## config.mk

```make
export PLATFORM = asap7
export DESIGN_NAME = imem_loader
export DESIGN_NICKNAME = d
export VERILOG_FILES = /design/src/rtl/imem_loader.sv
export SDC_FILE = /design/constraint.sdc
export NUM_CORES = 1
export LEC_CHECK = 0
export BUFFER_PORTS_ARGS = -buffer_cell BUFx2_ASAP7_75t_R
export CAP_MARGIN = 25
export CORE_MARGIN = 3
export CORE_UTILIZATION = 61
export CORNER = WC
export DETAILED_ROUTE_END_ITERATION = 7
export HOLD_SLACK_MARGIN = 8.0
export PLACE_DENSITY = 0.83
export SETUP_SLACK_MARGIN = 10.0
export SKIP_CTS_REPAIR_TIMING = 1
export SKIP_LAST_GASP = 1
export SYNTH_ARGS = -nofsm -noshare
export SYNTH_HDL_FRONTEND = slang
export SYNTH_SLANG_ARGS = --single-unit
```

## constraint.sdc

```tcl
# times in ps, capacitances in fF
create_clock -name clk -period 1680 [get_ports clk]
set_clock_uncertainty 15 [all_clocks]
set_input_delay 84 -clock clk [delete_from_list [all_inputs] [get_ports clk]]
set_output_delay 84 -clock clk [all_outputs]
set_load 2 [all_outputs]
```

## src/rtl/imem_loader.sv

```systemverilog
// imem_loader: parses a length-prefixed byte stream and writes little-endian words into instruction RAM.
// Define IMEM_LOADER_CSUM_EN to require a trailing modulo-256 checksum byte after the data.
module imem_loader #(
    parameter int ADDR_WIDTH = 7,
    parameter int MEM_SIZE   = 128
) (
    input  logic                  clk,
    input  logic                  rst_n,
    input  logic                  start,
    input  logic [7:0]            rx_data,
    input  logic                  rx_valid,
    output logic                  rx_ready,
    output logic                  we,
    output logic [ADDR_WIDTH-1:0] a,
    output logic [31:0]           d,
    output logic                  cpu_hold,
    output logic                  busy,
    output logic                  done,
    output logic                  err
);
    typedef enum logic [2:0] {
        IDLE,
        LEN_LO,
        LEN_HI,
        DATA,
`ifdef IMEM_LOADER_CSUM_EN
        CSUM,
`endif
        DONE
    } state_t;
    localparam logic [16:0] MAX_LEN = 17'(MEM_SIZE);
    state_t              state;
    logic [15:0]         len;
    logic [ADDR_WIDTH:0] widx;
    logic [1:0]          bidx;
    logic [23:0]         word;
    logic                acc;
    logic [15:0]         n;
    logic                len_bad;
    logic                last;
`ifdef IMEM_LOADER_CSUM_EN
    logic [7:0]          csum;
`endif
    assign acc     = rx_valid && rx_ready;
    assign n       = {rx_data, len[7:0]};
    assign len_bad = (n == 16'd0) || ({1'b0, n} > MAX_LEN);
    assign last    = 16'(widx) == len - 16'd1;
    always_ff @(posedge clk or negedge rst_n) begin
        if (!rst_n) begin
            state    <= IDLE;
            rx_ready <= 1'b0;
            we       <= 1'b0;
            a        <= '0;
            d        <= '0;
            cpu_hold <= 1'b0;
            busy     <= 1'b0;
            done     <= 1'b0;
            err      <= 1'b0;
            len      <= '0;
            widx     <= '0;
            bidx     <= '0;
            word     <= '0;
`ifdef IMEM_LOADER_CSUM_EN
            csum     <= '0;
`endif
        end else begin
            we <= 1'b0;
            case (state)
                IDLE, DONE: if (start) begin
                    state    <= LEN_LO;
                    rx_ready <= 1'b1;
                    cpu_hold <= 1'b1;
                    busy     <= 1'b1;
                    done     <= 1'b0;
                    err      <= 1'b0;
                    widx     <= '0;
                    bidx     <= '0;
`ifdef IMEM_LOADER_CSUM_EN
                    csum     <= '0;
`endif
                end
                LEN_LO: if (acc) begin
                    len[7:0] <= rx_data;
                    state    <= LEN_HI;
                end
                LEN_HI: if (acc) begin
                    len[15:8] <= rx_data;
                    if (len_bad) begin
                        state    <= DONE;
                        rx_ready <= 1'b0;
                        cpu_hold <= 1'b0;
                        busy     <= 1'b0;
                        done     <= 1'b1;
                        err      <= 1'b1;
                    end else begin
                        state <= DATA;
                    end
                end
                DATA: if (acc) begin
                    bidx <= bidx + 2'd1;
`ifdef IMEM_LOADER_CSUM_EN
                    csum <= csum + rx_data;
`endif
                    case (bidx)
                        2'd0: word[7:0]   <= rx_data;
                        2'd1: word[15:8]  <= rx_data;
                        2'd2: word[23:16] <= rx_data;
                        default: begin
                            // d is its own register so the next word can start assembling during the write
                            we   <= 1'b1;
                            a    <= widx[ADDR_WIDTH-1:0];
                            d    <= {rx_data, word};
                            widx <= widx + 1'b1;
                            if (last) begin
`ifdef IMEM_LOADER_CSUM_EN
                                state <= CSUM;
`else
                                state    <= DONE;
                                rx_ready <= 1'b0;
                                cpu_hold <= 1'b0;
                                busy     <= 1'b0;
                                done     <= 1'b1;
`endif
                            end
                        end
                    endcase
                end
`ifdef IMEM_LOADER_CSUM_EN
                CSUM: if (acc) begin
                    state    <= DONE;
                    rx_ready <= 1'b0;
                    cpu_hold <= 1'b0;
                    busy     <= 1'b0;
                    done     <= 1'b1;
                    err      <= rx_data != csum;
                end
`endif
                default: state <= IDLE;
            endcase
        end
    end
endmodule

```

-- Word-level counts from Yosys, hierarchy flattened
Cells that the tools add are included.
- add/subtract/negate cells: 3
- magnitude comparators: 1
- equality and inequality tests: 14
- muxes and demuxes: 33
- bitwise logic cells: 1
- reduce and logical (&&, ||, !) cells: 21
- operators with widths (cell ; count):
    8-bit two-way mux ; 3
    3-bit two-way mux ; 7
    8-bit by 16-bit equality test with 1-bit output ; 1
    16-bit by 8-bit greater-than comparator with 1-bit output, second input constant ; 1
    16-bit logical NOT ; 1
    8-bit one-hot mux with 2 select lines ; 1
    16-bit by 1-bit subtractor with 16-bit output, second input constant ; 1
    1-bit two-way mux ; 15
    3-bit AND reduction ; 5
    2-bit != test, second input constant ; 7
    3-bit one-hot mux with 4 select lines ; 1
    8-bit by 1-bit adder with 8-bit output, second input constant ; 1
    4-bit AND reduction ; 2
    7-bit AND reduction ; 1
    3-bit by 2-bit equality test with 1-bit output, second input constant ; 2
    1-bit one-hot mux with 3 select lines ; 2
    6-bit AND reduction ; 1
    2-bit two-way mux ; 2
    2-bit one-hot mux with 2 select lines ; 1
    2-bit AND reduction ; 2
    2-bit nonzero test ; 2
    3-bit by 1-bit equality test with 1-bit output, second input constant ; 1
    3-bit equality test, second input constant ; 1
    3-bit logical NOT ; 1
    11 further kinds ; 11
- register bits after elaboration: 96
- bits of input ports: 12
- output and inout port bits: 45
- word-level logic and storage cells: 87

-- Longest topological paths before layout
Gate-level depths: netlist of run 1.
- word-level depth: 6
- depth in mapped cells: 8
- gate-level depth less buffers: 7

-- Worst setup path after synthesis of run 1
Ideal clock, no wire load.
- path type: flip-flop to flip-flop
- start: register state[2]
- end: register widx[7]
- setup time: 33.4 ps
- data arrival time: 504.3 ps
- data required time: 1631.6 ps
- slack: 1127.4 ps
- cell stages (with the launch flop): 8
- path buffers: 0
- clock period less this slack: 552.6 ps
- path through: DFFASRHQNx1 INVx1 OR5x1 AO221x1 OR4x1 OR4x1 XOR2x2 AND2x4
- word-level cells in the longest chain between the ends: 4
- elaborated cells between the ends (all ways): 10
- classes of those cells: 5 x eq/ne; 1 x mux; 4 x reduce/logical
- RTL lines (item ; line ; RTL):
    from (decl) ; 32 ; state_t state;
    from (signal assigned) ; 50 ; state <= IDLE;
    from (signal assigned) ; 70 ; state <= LEN_LO;
    from (signal assigned) ; 84 ; state <= LEN_HI;
    3-bit equality test or 3-bit logical NOT (tied branches) ; 68 ; case (state)
    2-bit OR reduction ; 68 ;
    2-bit != test (no source line) or 2-bit nonzero test (tied branches) ; - ;
    4-bit AND reduction (no source line) ; - ;
    to (signal assigned) ; 113 ; widx <= widx + 1'b1;
    to (decl) ; 34 ; logic [ADDR_WIDTH:0] widx;
Several ways; a longest one is shown, not always the timed one.
A chain may end at the register's enable or synchronous reset.

-- Worst setup path in the final report of run 1
- start: register state[0]
- end: register a[4]
- word-level cells in the longest chain between the ends: 2
- RTL lines (item ; line ; RTL):
    3-bit by 2-bit equality test with 1-bit output ; 68 ;
    3-bit AND reduction (no source line) ; - ;
    to (signal assigned) ; 111 ; a <= widx[ADDR_WIDTH-1:0];
    to (decl) ; 14 ; output logic [ADDR_WIDTH-1:0] a,
Every way passes these cells.

==> impl_metrics.env, run 1 <==
export IMPL_status="completed"
export IMPL_globalRoute_totalOverflow=0
export IMPL_cts_root_buffer="BUFx2_ASAP7_75t_R"
export IMPL_post_route_clock_period_utilization_pct=40.6
export IMPL_chipHeight_um=16.5
export IMPL_max_freq_ghz=1.47
export IMPL_avgSynthCellArea_um2=0.151
export IMPL_crit_required_ps=1739
export IMPL_antenna_cells_inserted=0
export IMPL_data_arrival_critical_path_ps=742
export IMPL_timing_max_slew_rel_slack_pct=24.2
export IMPL_synth_top_area_cell="DFFASRHQNx1_ASAP7_75t_R"
export IMPL_num_io_pins=57
export IMPL_worst_hold_slack_ps=23.6
export IMPL_cap_viol_max_count=0
export IMPL_ant_nets=0
export IMPL_floorplan_die_area_um2=271
export IMPL_netlist_instances=443
export IMPL_clk_latency_ps=104
export IMPL_post_route_drc_count=0
export IMPL_dp_hpwl_um=946
export IMPL_die_w_um=16.5
export IMPL_via_count_of_the_first_global_routing_pass=3985
export IMPL_power_mw=0.186
export IMPL_number_of_h_tree_branching_levels=3
export IMPL_number_of_rows_created_at_floorplan=37
export IMPL_wl_um=1280
export IMPL_drt_m2_wl_um=438
export IMPL_yosysTopAreaCellShare_pct=54.4
export IMPL_final_instance_count_excl_fill=673
export IMPL_number_of_storage_elements_in_the_synthesis_netlist=96
export IMPL_final_net_count=606
export IMPL_final_max_slew_violation_count=0
export IMPL_synth_ff_type="DFFASRHQNx1_ASAP7_75t_R"
export IMPL_timing_critical_path_fanout_max=36
export IMPL_synth_comb_area_leader="simple AND/OR/NAND/NOR gates"
export IMPL_synthXorXnorAreaFrac_pct=3.36
export IMPL_synth_simple_gate_area_share_pct=19.3
export IMPL_setup_viol_count_final=0
export IMPL_share_of_the_synthesized_area_in_compound_gates_ao_oa_aoi_oai_pct=16.4
export IMPL_numPlacedInstances=648
export IMPL_synth_warnings=1
export IMPL_p_per_area_nw_per_um2=2380
export IMPL_m3_wire_length_um=626
export IMPL_fillers=514
export IMPL_vias_per_cell=6.47
export IMPL_final_layout_size_suffix_gt1_share_pct=29.2
export IMPL_timing_setup_critical_path_class="flip-flop to flip-flop"
export IMPL_fraction_of_the_mapped_netlist_area_in_adder_cells_pct=0
export IMPL_tightest_slew_ps=242
export IMPL_worst_r2r_startpoint="state[0]"
export IMPL_clkSlewWorstSetupHoldPaths_ps=65
export IMPL_drt_pass1_iter_count=4
export IMPL_accumulated_negative_setup_slack_ps=0
export IMPL_final_hold_violation_count=0
export IMPL_wl_per_cell_um=1.91
export IMPL_synth_area_top_cells="DFFASRHQNx1_ASAP7_75t_R (54%), OA21x2_ASAP7_75t_R (7.8%), NAND2x1_ASAP7_75t_R (6.9%)"
export IMPL_synth_seq_area_share_pct=54.4
export IMPL_cts_tree="done"
export IMPL_detailedRoute_firstIterationViolations=118
export IMPL_ys_types=31
export IMPL_finalCoreUtilization_pct=74.9
export IMPL_routed_via_count=4354
export IMPL_vdd_drop_max_uv=1460
export IMPL_timing_critical_path_to_type="flip-flop"
export IMPL_grt_setup_unrepaired="false"
export IMPL_synth_async_sr_flop_share_pct=100
export IMPL_m4RoutedLength_um=193
export IMPL_hold_crit_path_type="input pin to async pin"
export IMPL_core_area_um2=104
export IMPL_clock_buffer_depth=2
export IMPL_place_congestion=0.550
export IMPL_cellLeakagePower_nw=705
export IMPL_cts_sinks=96
export IMPL_cp_startpoint="state[0]"
export IMPL_final_min_clock_period_ps=682
export IMPL_mappedNetlistArea_um2=66.9
export IMPL_mostFrequentLayoutCells="DFFASRHQNx1_ASAP7_75t_R (96), TIEHIx1_ASAP7_75t_R (96), BUFx2_ASAP7_75t_R (77)"
export IMPL_grt_util_all_layers_pct=5.78
export IMPL_startpoint_type="flip-flop"
export IMPL_grt_first_pass_wirelength_um=2020
export IMPL_io_buffers=56
export IMPL_area_growth_from_synthesis_to_layout_pct=16.7
export IMPL_initial_utilization_pct=64.2
export IMPL_cts_inserted_buffers=9
export IMPL_largest_net_degree_at_the_start_of_global_routing=69
==> cell families (layout without fill, tap and decap cells) <==
| group | after synthesis | in the layout |
|---|---|---|
| simple gates | 143 | 143 |
| flops | 96 | 96 |
| xor+xnor | 14 | 14 |
| buf+inv | 81 | 142 |
| other cells | 1 | 96 |
| compound gates | 108 | 108 |
==> critical path, stage by stage (launching register included) <==
cell and delay (ps):
DFFASRHQNx1_ASAP7_75t_R 154, OR5x1_ASAP7_75t_R 116, OR2x2_ASAP7_75t_R 69, INVx3_ASAP7_75t_R 75, BUFx2_ASAP7_75t_R 143, OA21x2_ASAP7_75t_R 68
==> area by class of cell <==
type	count	area [um2]	share of cell area (%)
Clock buffer	13	1.15	1.48
Clock inverter	3	0.510	0.654
Inverter	59	2.61	3.35
Multi-Input combinational cell	265	26.1	33.4
Sequential cell	96	36.4	46.6
Tap cell	74	2.16	2.77
Tie cell	96	4.20	5.38
Timing Repair Buffer	67	4.91	6.30
==> routing by layer <==
layer / track usage (%) / part of all wire, %
M6: 0 / 0
M7: 0 / 0
M4: 3.04 / 15
M2: 12.9 / 34
M3: 11.2 / 49
M5: 1.08 / 1.9
==> synth_stat cells, types with 3 or more instances <==
| library cell | n |
|---|---|
| AO21x1_ASAP7_75t_R | 41 |
| AND2x2_ASAP7_75t_R | 17 |
| OAI21x1_ASAP7_75t_R | 3 |
| OR2x2_ASAP7_75t_R | 5 |
| OR3x1_ASAP7_75t_R | 7 |
| OR4x1_ASAP7_75t_R | 6 |
| AOI22x1_ASAP7_75t_R | 3 |
| AND3x1_ASAP7_75t_R | 10 |
| XOR2x2_ASAP7_75t_R | 8 |
| AND4x1_ASAP7_75t_R | 10 |
| DFFASRHQNx1_ASAP7_75t_R | 96 |
| NAND2x1_ASAP7_75t_R | 53 |
| XNOR2x2_ASAP7_75t_R | 6 |
| OA21x2_ASAP7_75t_R | 51 |
| BUFx2_ASAP7_75t_R | 20 |
| INVx1_ASAP7_75t_R | 58 |
| AO221x1_ASAP7_75t_R | 3 |
| NOR2x1_ASAP7_75t_R | 30 |
==> metrics by stage <==
step / instance area (um2) / setup slack [ps]
floorplan: 71.0 / 1127
CTS: 77.4 / 1003
detailed placement: 75.7 / 1013
global route: 78.0 / 978
finish: 78.0 / 998
global placement: 75.7 / 1025
==> registers in the layout, indices dropped and copies added (netlist names) <==
name	cells
a	7
bidx	2
len	16
we	1
widx	8
state	3
d	32
done	1
busy	1
word	24
err	1
==> power breakdown <==
part	switching (mW)	internal, mW
Clock	0.0169	0.00923
Combinational	0.0339	0.0352
Sequential	0.0118	0.0781
Total	0.0625	0.123
==> final timing paths <==
path / endpoint / slack, ps / cells past startpoint
worst max-delay path: a[4] / 998 / 5
worst min register to register: busy / 74 / 1
min in group clk: word[23] / 30 / 3
worst min-delay path: a[6] / 24 / 2
worst max register to register: a[4] / 998 / 5
max in group asynchronous: len[10] / 1402 / 3
(Power assumes the default switching activity.)
==> run 2: changes to the inputs <==
Settings changed: ABC_AREA from default to 1, CORE_UTILIZATION 61 to 54, PLACE_DENSITY 0.83 to 0.77.
Clock period 1680 ps to 610 ps, I/O delays scaled along.
==> run 2 against run 1 <==
Compared with the run above:
- sequential power increased by 140%
- first-iteration DRC count is 28% higher
- highest routed layer unchanged
- final cell count is 18% higher
- via count rose by 14%
- area after synthesis up 13%
- count of clock-buffer cells in the layout down 1
- largest cell class unchanged
- wire length up 17%
- flip-flop and latch count unchanged
- core utilization fell by 8.2 points
- clock power grew to 3.2 times the previous value
- global-route usage down 0.30 points
- worst setup slack got worse by 950 ps
==> impl_metrics.env, run 2 <==
export IMPL_synth_warnings=1
export IMPL_data_arrival_critical_path_ps=614
export IMPL_detailedRoute_firstIterationViolations=151
export IMPL_worst_r2r_startpoint="len[0]"
export IMPL_dp_hpwl_um=1070
export IMPL_final_net_count=716
export IMPL_vdd_drop_max_uv=2380
export IMPL_grt_util_all_layers_pct=5.49
export IMPL_globalRoute_totalOverflow=0
export IMPL_via_count_of_the_first_global_routing_pass=4412
export IMPL_avgSynthCellArea_um2=0.142
export IMPL_m4RoutedLength_um=126
export IMPL_vias_per_cell=6.24
export IMPL_synth_ff_type="DFFASRHQNx1_ASAP7_75t_R"
export IMPL_worst_reg2reg_path_endpoint="done"
export IMPL_area_growth_from_synthesis_to_layout_pct=17.9
export IMPL_cp_startpoint="len[0]"
export IMPL_drt_pass1_iter_count=3
export IMPL_cellLeakagePower_nw=870
export IMPL_largest_register="d"
export IMPL_clk_latency_ps=97
export IMPL_routed_via_count=4945
export IMPL_max_freq_ghz=1.79
export IMPL_cts_inserted_buffers=9
export IMPL_initial_utilization_pct=56.6
export IMPL_final_min_clock_period_ps=559
export IMPL_yosys_cell_count_top_type="DFFASRHQNx1_ASAP7_75t_R"
export IMPL_mappedNetlistArea_um2=75.5
export IMPL_ant_nets=0
export IMPL_status="completed"
export IMPL_cts_root_buffer="BUFx4_ASAP7_75t_R"
export IMPL_final_hold_violation_count=0
export IMPL_startpoint_type="flip-flop"
export IMPL_accumulated_negative_setup_slack_ps=0
export IMPL_timing_max_slew_rel_slack_pct=28.6
export IMPL_dpl_cell_area_um2=85.3
export IMPL_yosysTopAreaCellShare_pct=48.2
export IMPL_cts_sinks=96
export IMPL_largest_register_ff_count=32
export IMPL_ys_types=31
export IMPL_grt_first_pass_wirelength_um=2280
export IMPL_final_max_slew_violation_count=0
export IMPL_timing_critical_path_fanout_max=6
export IMPL_core_area_um2=133
export IMPL_crit_required_ps=665
export IMPL_clkSlewWorstSetupHoldPaths_ps=44
export IMPL_post_route_clock_period_utilization_pct=91.7
export IMPL_antenna_cells_inserted=0
export IMPL_timing_critical_path_to_type="flip-flop"
export IMPL_finalCoreUtilization_pct=66.7
export IMPL_clock_buffer_depth=2
export IMPL_floorplan_die_area_um2=318
export IMPL_synth_area_top_cells="DFFASRHQNx1_ASAP7_75t_R (48%), NOR2x1_ASAP7_75t_R (8.9%), NAND2x1_ASAP7_75t_R (8.6%)"
export IMPL_critPathCapture="done"
export IMPL_biggest_registers_after_layout="d: 32 flops, word: 24 flops, len: 16 flops"
export IMPL_post_route_drc_count=0
export IMPL_chipHeight_um=17.8
export IMPL_drt_m2_wl_um=544
export IMPL_num_io_pins=57
export IMPL_number_of_storage_elements_in_the_synthesis_netlist=96
export IMPL_die_w_um=17.8
export IMPL_synth_top_area_cell="DFFASRHQNx1_ASAP7_75t_R"
export IMPL_synth_async_sr_flop_share_pct=100
export IMPL_largest_net_degree_at_the_start_of_global_routing=70
export IMPL_setup_viol_count_final=0
export IMPL_number_of_rows_created_at_floorplan=42
export IMPL_worst_hold_startpoint="rx_data[5]"
export IMPL_p_per_area_nw_per_um2=5580
export IMPL_cts_tree="done"
export IMPL_synth_seq_area_share_pct=48.2
export IMPL_tightest_slew_ps=228
export IMPL_timing_setup_critical_path_class="flip-flop to flip-flop"
export IMPL_wl_per_cell_um=1.90
export IMPL_place_congestion=0.565
export IMPL_wl_um=1500
export IMPL_final_design_area_no_fill_um2=89.0
export IMPL_hold_crit_path_type="input pin to flip-flop"
export IMPL_fillers=722
export IMPL_worst_r2r_cell_count=11
export IMPL_post_synth_most_frequent_cells="DFFASRHQNx1_ASAP7_75t_R (96), NOR2x1_ASAP7_75t_R (77), INVx1_ASAP7_75t_R (76), NAND2x1_ASAP7_75t_R (74), AO21x1_ASAP7_75t_R (50)"
export IMPL_grt_setup_unrepaired="false"
export IMPL_mostFrequentLayoutCells="DFFASRHQNx1_ASAP7_75t_R (96), TIEHIx1_ASAP7_75t_R (96), BUFx2_ASAP7_75t_R (82)"
export IMPL_final_layout_size_suffix_gt1_share_pct=26.6
export IMPL_number_of_h_tree_branching_levels=3
export IMPL_m3_wire_length_um=773
export IMPL_worst_r2r_setup_slack_ps=51
export IMPL_cap_viol_max_count=0
export IMPL_io_buffers=56
export IMPL_netlist_instances=532
run 2: area by class of cell:
cell class | instances | area [um2] | share of cell area (%)
Sequential cell | 96 | 36.4 | 40.9
Timing Repair Buffer | 85 | 6.42 | 7.21
Clock buffer | 12 | 1.37 | 1.54
Clock inverter | 3 | 0.496 | 0.557
Multi-Input combinational cell | 337 | 34.1 | 38.3
Tap cell | 84 | 2.45 | 2.75
Tie cell | 96 | 4.20 | 4.72
Inverter | 79 | 3.59 | 4.03
run 2: metrics by stage:
| step | hold WS [ps] | cells | power, mW | worst slack [ps] |
|---|---|---|---|---|
| finish | 12.1 | 792 | 0.497 | 50.5 |
| global route | 8.53 | 792 | 0.515 | 38.0 |
| CTS | -46.0 | 768 | 0.495 | 52.6 |
| detailed placement | 66.5 | 753 | 0.415 | 57.7 |
| global placement | 66.2 | 753 | 0.411 | 71.8 |
| floorplan | -12.7 | 627 | 0.385 | 89.5 |
run 2: report_power, final:
group	internal (mW)	switching, mW
logic	0.0944	0.102
clock network	0.0342	0.0486
registers	0.176	0.0405
run 2: worst min path at each step:
stage	endpoint	cells past startpoint	slack [ps]
2_1_floorplan	a[0]	0	-13
3_3_place_gp	d[29]	2	66
3_5_place_dp	word[5]	2	66
4_1_cts	word[5]	2	-46
5_1_grt	word[5]	4	9
6_report	word[5]	4	12
run 2: per-layer routing:
layer	part of all wire [%]	global-route usage, %
M6	0	0
M4	8.4	1.54
M2	36	12.0
M3	51	11.4
M5	3.9	1.69
M7	0	0
run 2: cells by family (layout without fill, tap and decap cells):
group | Yosys count | count (layout) | share of synthesized area, %
xor gates and xnor gates | 21 | 21 | 4.50
buffers and inverters | 98 | 179 | 6.60
AOI/OAI and AO/OA | 114 | 114 | 14.9
other | 1 | 96 | 0.0579
and+or+nand+nor | 202 | 202 | 25.8
DFF | 96 | 96 | 48.2
run 2: worst max-delay path: stages (launching register included):
cell and delay (ps):
DFFASRHQNx1_ASAP7_75t_R 136, NAND2x2_ASAP7_75t_R 54, NOR2x2_ASAP7_75t_R 49, NAND2x2_ASAP7_75t_R 43, NOR2x2_ASAP7_75t_R 28, XNOR2x2_ASAP7_75t_R 47
NOR2x1_ASAP7_75t_R 17, NAND2x1_ASAP7_75t_R 21, NOR2x1_ASAP7_75t_R 21, AOI21x1_ASAP7_75t_R 42, OAI21x1_ASAP7_75t_R 32, NAND2x2_ASAP7_75t_R 24
==> run 3: changes to the inputs <==
Settings changed: CORE_UTILIZATION 54 to 61, PLACE_DENSITY 0.77 to 0.82.
Clock period 610 ps to 680 ps, I/O delays scaled along.
==> run 3 against run 2 <==
Compared with the run above:
- wire length is 1.3% higher
- design area barely moved
- total power down 9.5%
- global-route usage is 0.43 points higher
- critical path depth is the same
- largest cell class unchanged
==> impl_metrics.env, run 3 (synthesis gave the netlist of run 2 again) <==
export IMPL_cap_viol_max_count=0
export IMPL_via_count_of_the_first_global_routing_pass=4457
export IMPL_floorplan_die_area_um2=293
export IMPL_layer_carrying_the_most_global_route_usage="M3"
export IMPL_number_of_rows_created_at_floorplan=40
export IMPL_power_mw=0.449
export IMPL_crit_required_ps=735
export IMPL_timing_setup_critical_path_class="flip-flop to flip-flop"
export IMPL_worst_r2r_cell_count=11
export IMPL_grt_util_all_layers_pct=5.92
export IMPL_wl_um=1520
export IMPL_place_congestion=0.556
export IMPL_grt_setup_unrepaired="false"
export IMPL_core_area_um2=120
export IMPL_worst_path_most_repeated_cell="NAND2x2_ASAP7_75t_R"
export IMPL_grtUsagem2_pct=12.3
export IMPL_worst_reg2reg_path_endpoint="state[1]"
export IMPL_grt_first_pass_wirelength_um=2300
export IMPL_vdd_drop_max_uv=3100
export IMPL_post_route_clock_period_utilization_pct=81.1
export IMPL_clkSlewWorstSetupHoldPaths_ps=47
export IMPL_final_hold_violation_count=0
export IMPL_cts_inserted_buffers=9
export IMPL_drt_m2_wl_um=506
export IMPL_p_per_area_nw_per_um2=5040
export IMPL_chipHeight_um=17.1
export IMPL_cts_tree="done"
export IMPL_timing_critical_path_fanout_max=6
export IMPL_tightest_slew_ps=235
export IMPL_dp_hpwl_um=1090
export IMPL_m4RoutedLength_um=149
export IMPL_largest_register_ff_count=32
export IMPL_worst_hold_slack_ps=14.1
export IMPL_vias_per_cell=6.36
export IMPL_status="completed"
export IMPL_initial_utilization_pct=63.2
export IMPL_num_io_pins=57
export IMPL_ant_nets=0
export IMPL_data_arrival_critical_path_ps=606
export IMPL_accumulated_negative_setup_slack_ps=0
export IMPL_hold_crit_path_type="input pin to async pin"
export IMPL_cellLeakagePower_nw=866
export IMPL_final_layout_size_suffix_gt1_share_pct=26.1
export IMPL_groute_layer_m3_usage_pct=12.7
export IMPL_clk_latency_ps=96
export IMPL_area_growth_from_synthesis_to_layout_pct=18.0
export IMPL_die_w_um=17.1
export IMPL_critical_path_cell_chain="NAND2x2 -> NOR2x2 -> NAND2x2 -> NOR2x2 -> XNOR2x2 -> NOR2x1 -> NAND2x1 -> NOR2x1 -> AOI21x1 -> OAI21x1 -> NAND2x2"
export IMPL_grtUsagem4_pct=1.81
export IMPL_final_max_slew_violation_count=0
export IMPL_cts_root_buffer="BUFx4_ASAP7_75t_R"
export IMPL_worst_r2r_startpoint="len[0]"
export IMPL_timing_max_slew_rel_slack_pct=26.5
export IMPL_startpoint_type="flip-flop"
export IMPL_post_route_drc_count=0
export IMPL_final_min_clock_period_ps=551
export IMPL_wl_per_cell_um=1.94
export IMPL_timing_critical_path_slowest_cell_delay_ps=137
export IMPL_detailedRoute_firstIterationViolations=119
export IMPL_antenna_cells_inserted=0
export IMPL_timing_critical_path_to_type="flip-flop"
export IMPL_final_net_count=711
export IMPL_largest_register="d"
export IMPL_crit_slowest_cell="DFFASRHQNx1_ASAP7_75t_R"
export IMPL_io_buffers=56
export IMPL_cp_startpoint="len[0]"
export IMPL_largest_net_degree_at_the_start_of_global_routing=71
export IMPL_drt_pass1_iter_count=3
export IMPL_mostFrequentLayoutCells="DFFASRHQNx1_ASAP7_75t_R (96), TIEHIx1_ASAP7_75t_R (96), NOR2x1_ASAP7_75t_R (77)"
export IMPL_biggest_registers_after_layout="d: 32 flops, word: 24 flops, len: 16 flops"
export IMPL_setup_viol_count_final=0
export IMPL_number_of_h_tree_branching_levels=3
export IMPL_critPathCapture="state[1]"
export IMPL_worst_r2r_setup_slack_ps=129
export IMPL_cts_sinks=96
export IMPL_clock_buffer_depth=2
export IMPL_m3_wire_length_um=808
export IMPL_globalRoute_totalOverflow=0
export IMPL_routed_via_count=4985
export IMPL_max_freq_ghz=1.81
-- run 3: cell types whose count changed in the layout (fill, tap and decap cells not counted), sizes merged --
cell     delta
BUF         -6
CKINVDC     +2
-- run 3: how the worst min path moves through the flow --
stage	slack, ps	endpoint
floorplan	-9	a[0]
global placement	71	word[13]
detailed placement	71	d[29]
CTS	-41	d[29]
global route	11	d[29]
finish	14	d[12]
-- run 3: cell type report --
type	count	area, um2
flip-flops and latches	96	36.4
repair buffers	80	6.02
clock buffers	11	1.33
multi-input cells	337	34.1
fillers	571	30.4
inverters	79	3.59
well taps	80	2.33
clock inverters	5	1.14
tie cells	96	4.20
-- run 3: where the power goes --
group / switching, mW / leakage (nW) / internal, mW
logic: 0.0900 / 602 / 0.0836
registers: 0.0379 / 232 / 0.158
clock network: 0.0470 / 31.8 / 0.0323
-- run 3: per-stage QoR --
stage | instance area (um2) | setup slack (ps) | util [%] | cells
finish | 89.1 | 129 | 74.5 | 784
CTS | 87.5 | 131 | 73.2 | 763
floorplan | 79.7 | 159 | - | 627
global placement | 85.0 | 143 | 71.1 | 747
global route | 89.1 | 110 | 74.5 | 784
detailed placement | 85.0 | 135 | 71.1 | 747
-- run 3: per-layer routing --
metal | vias up | share of wire (%)
M5 | 0 | 3.9
M6 | 0 | 0
M7 | - | 0
M1 | 1889 | -
M2 | 2752 | 33
M4 | 53 | 9.8
M3 | 291 | 53
-- run 3: worst max-delay path, delay by kind of cell, from the launching register on --
family	cells	cell delay [ps]
xor gates and xnor gates	1	47
AOI/OAI and AO/OA	2	70
and+or+nand+nor	8	253
DFF	1	137
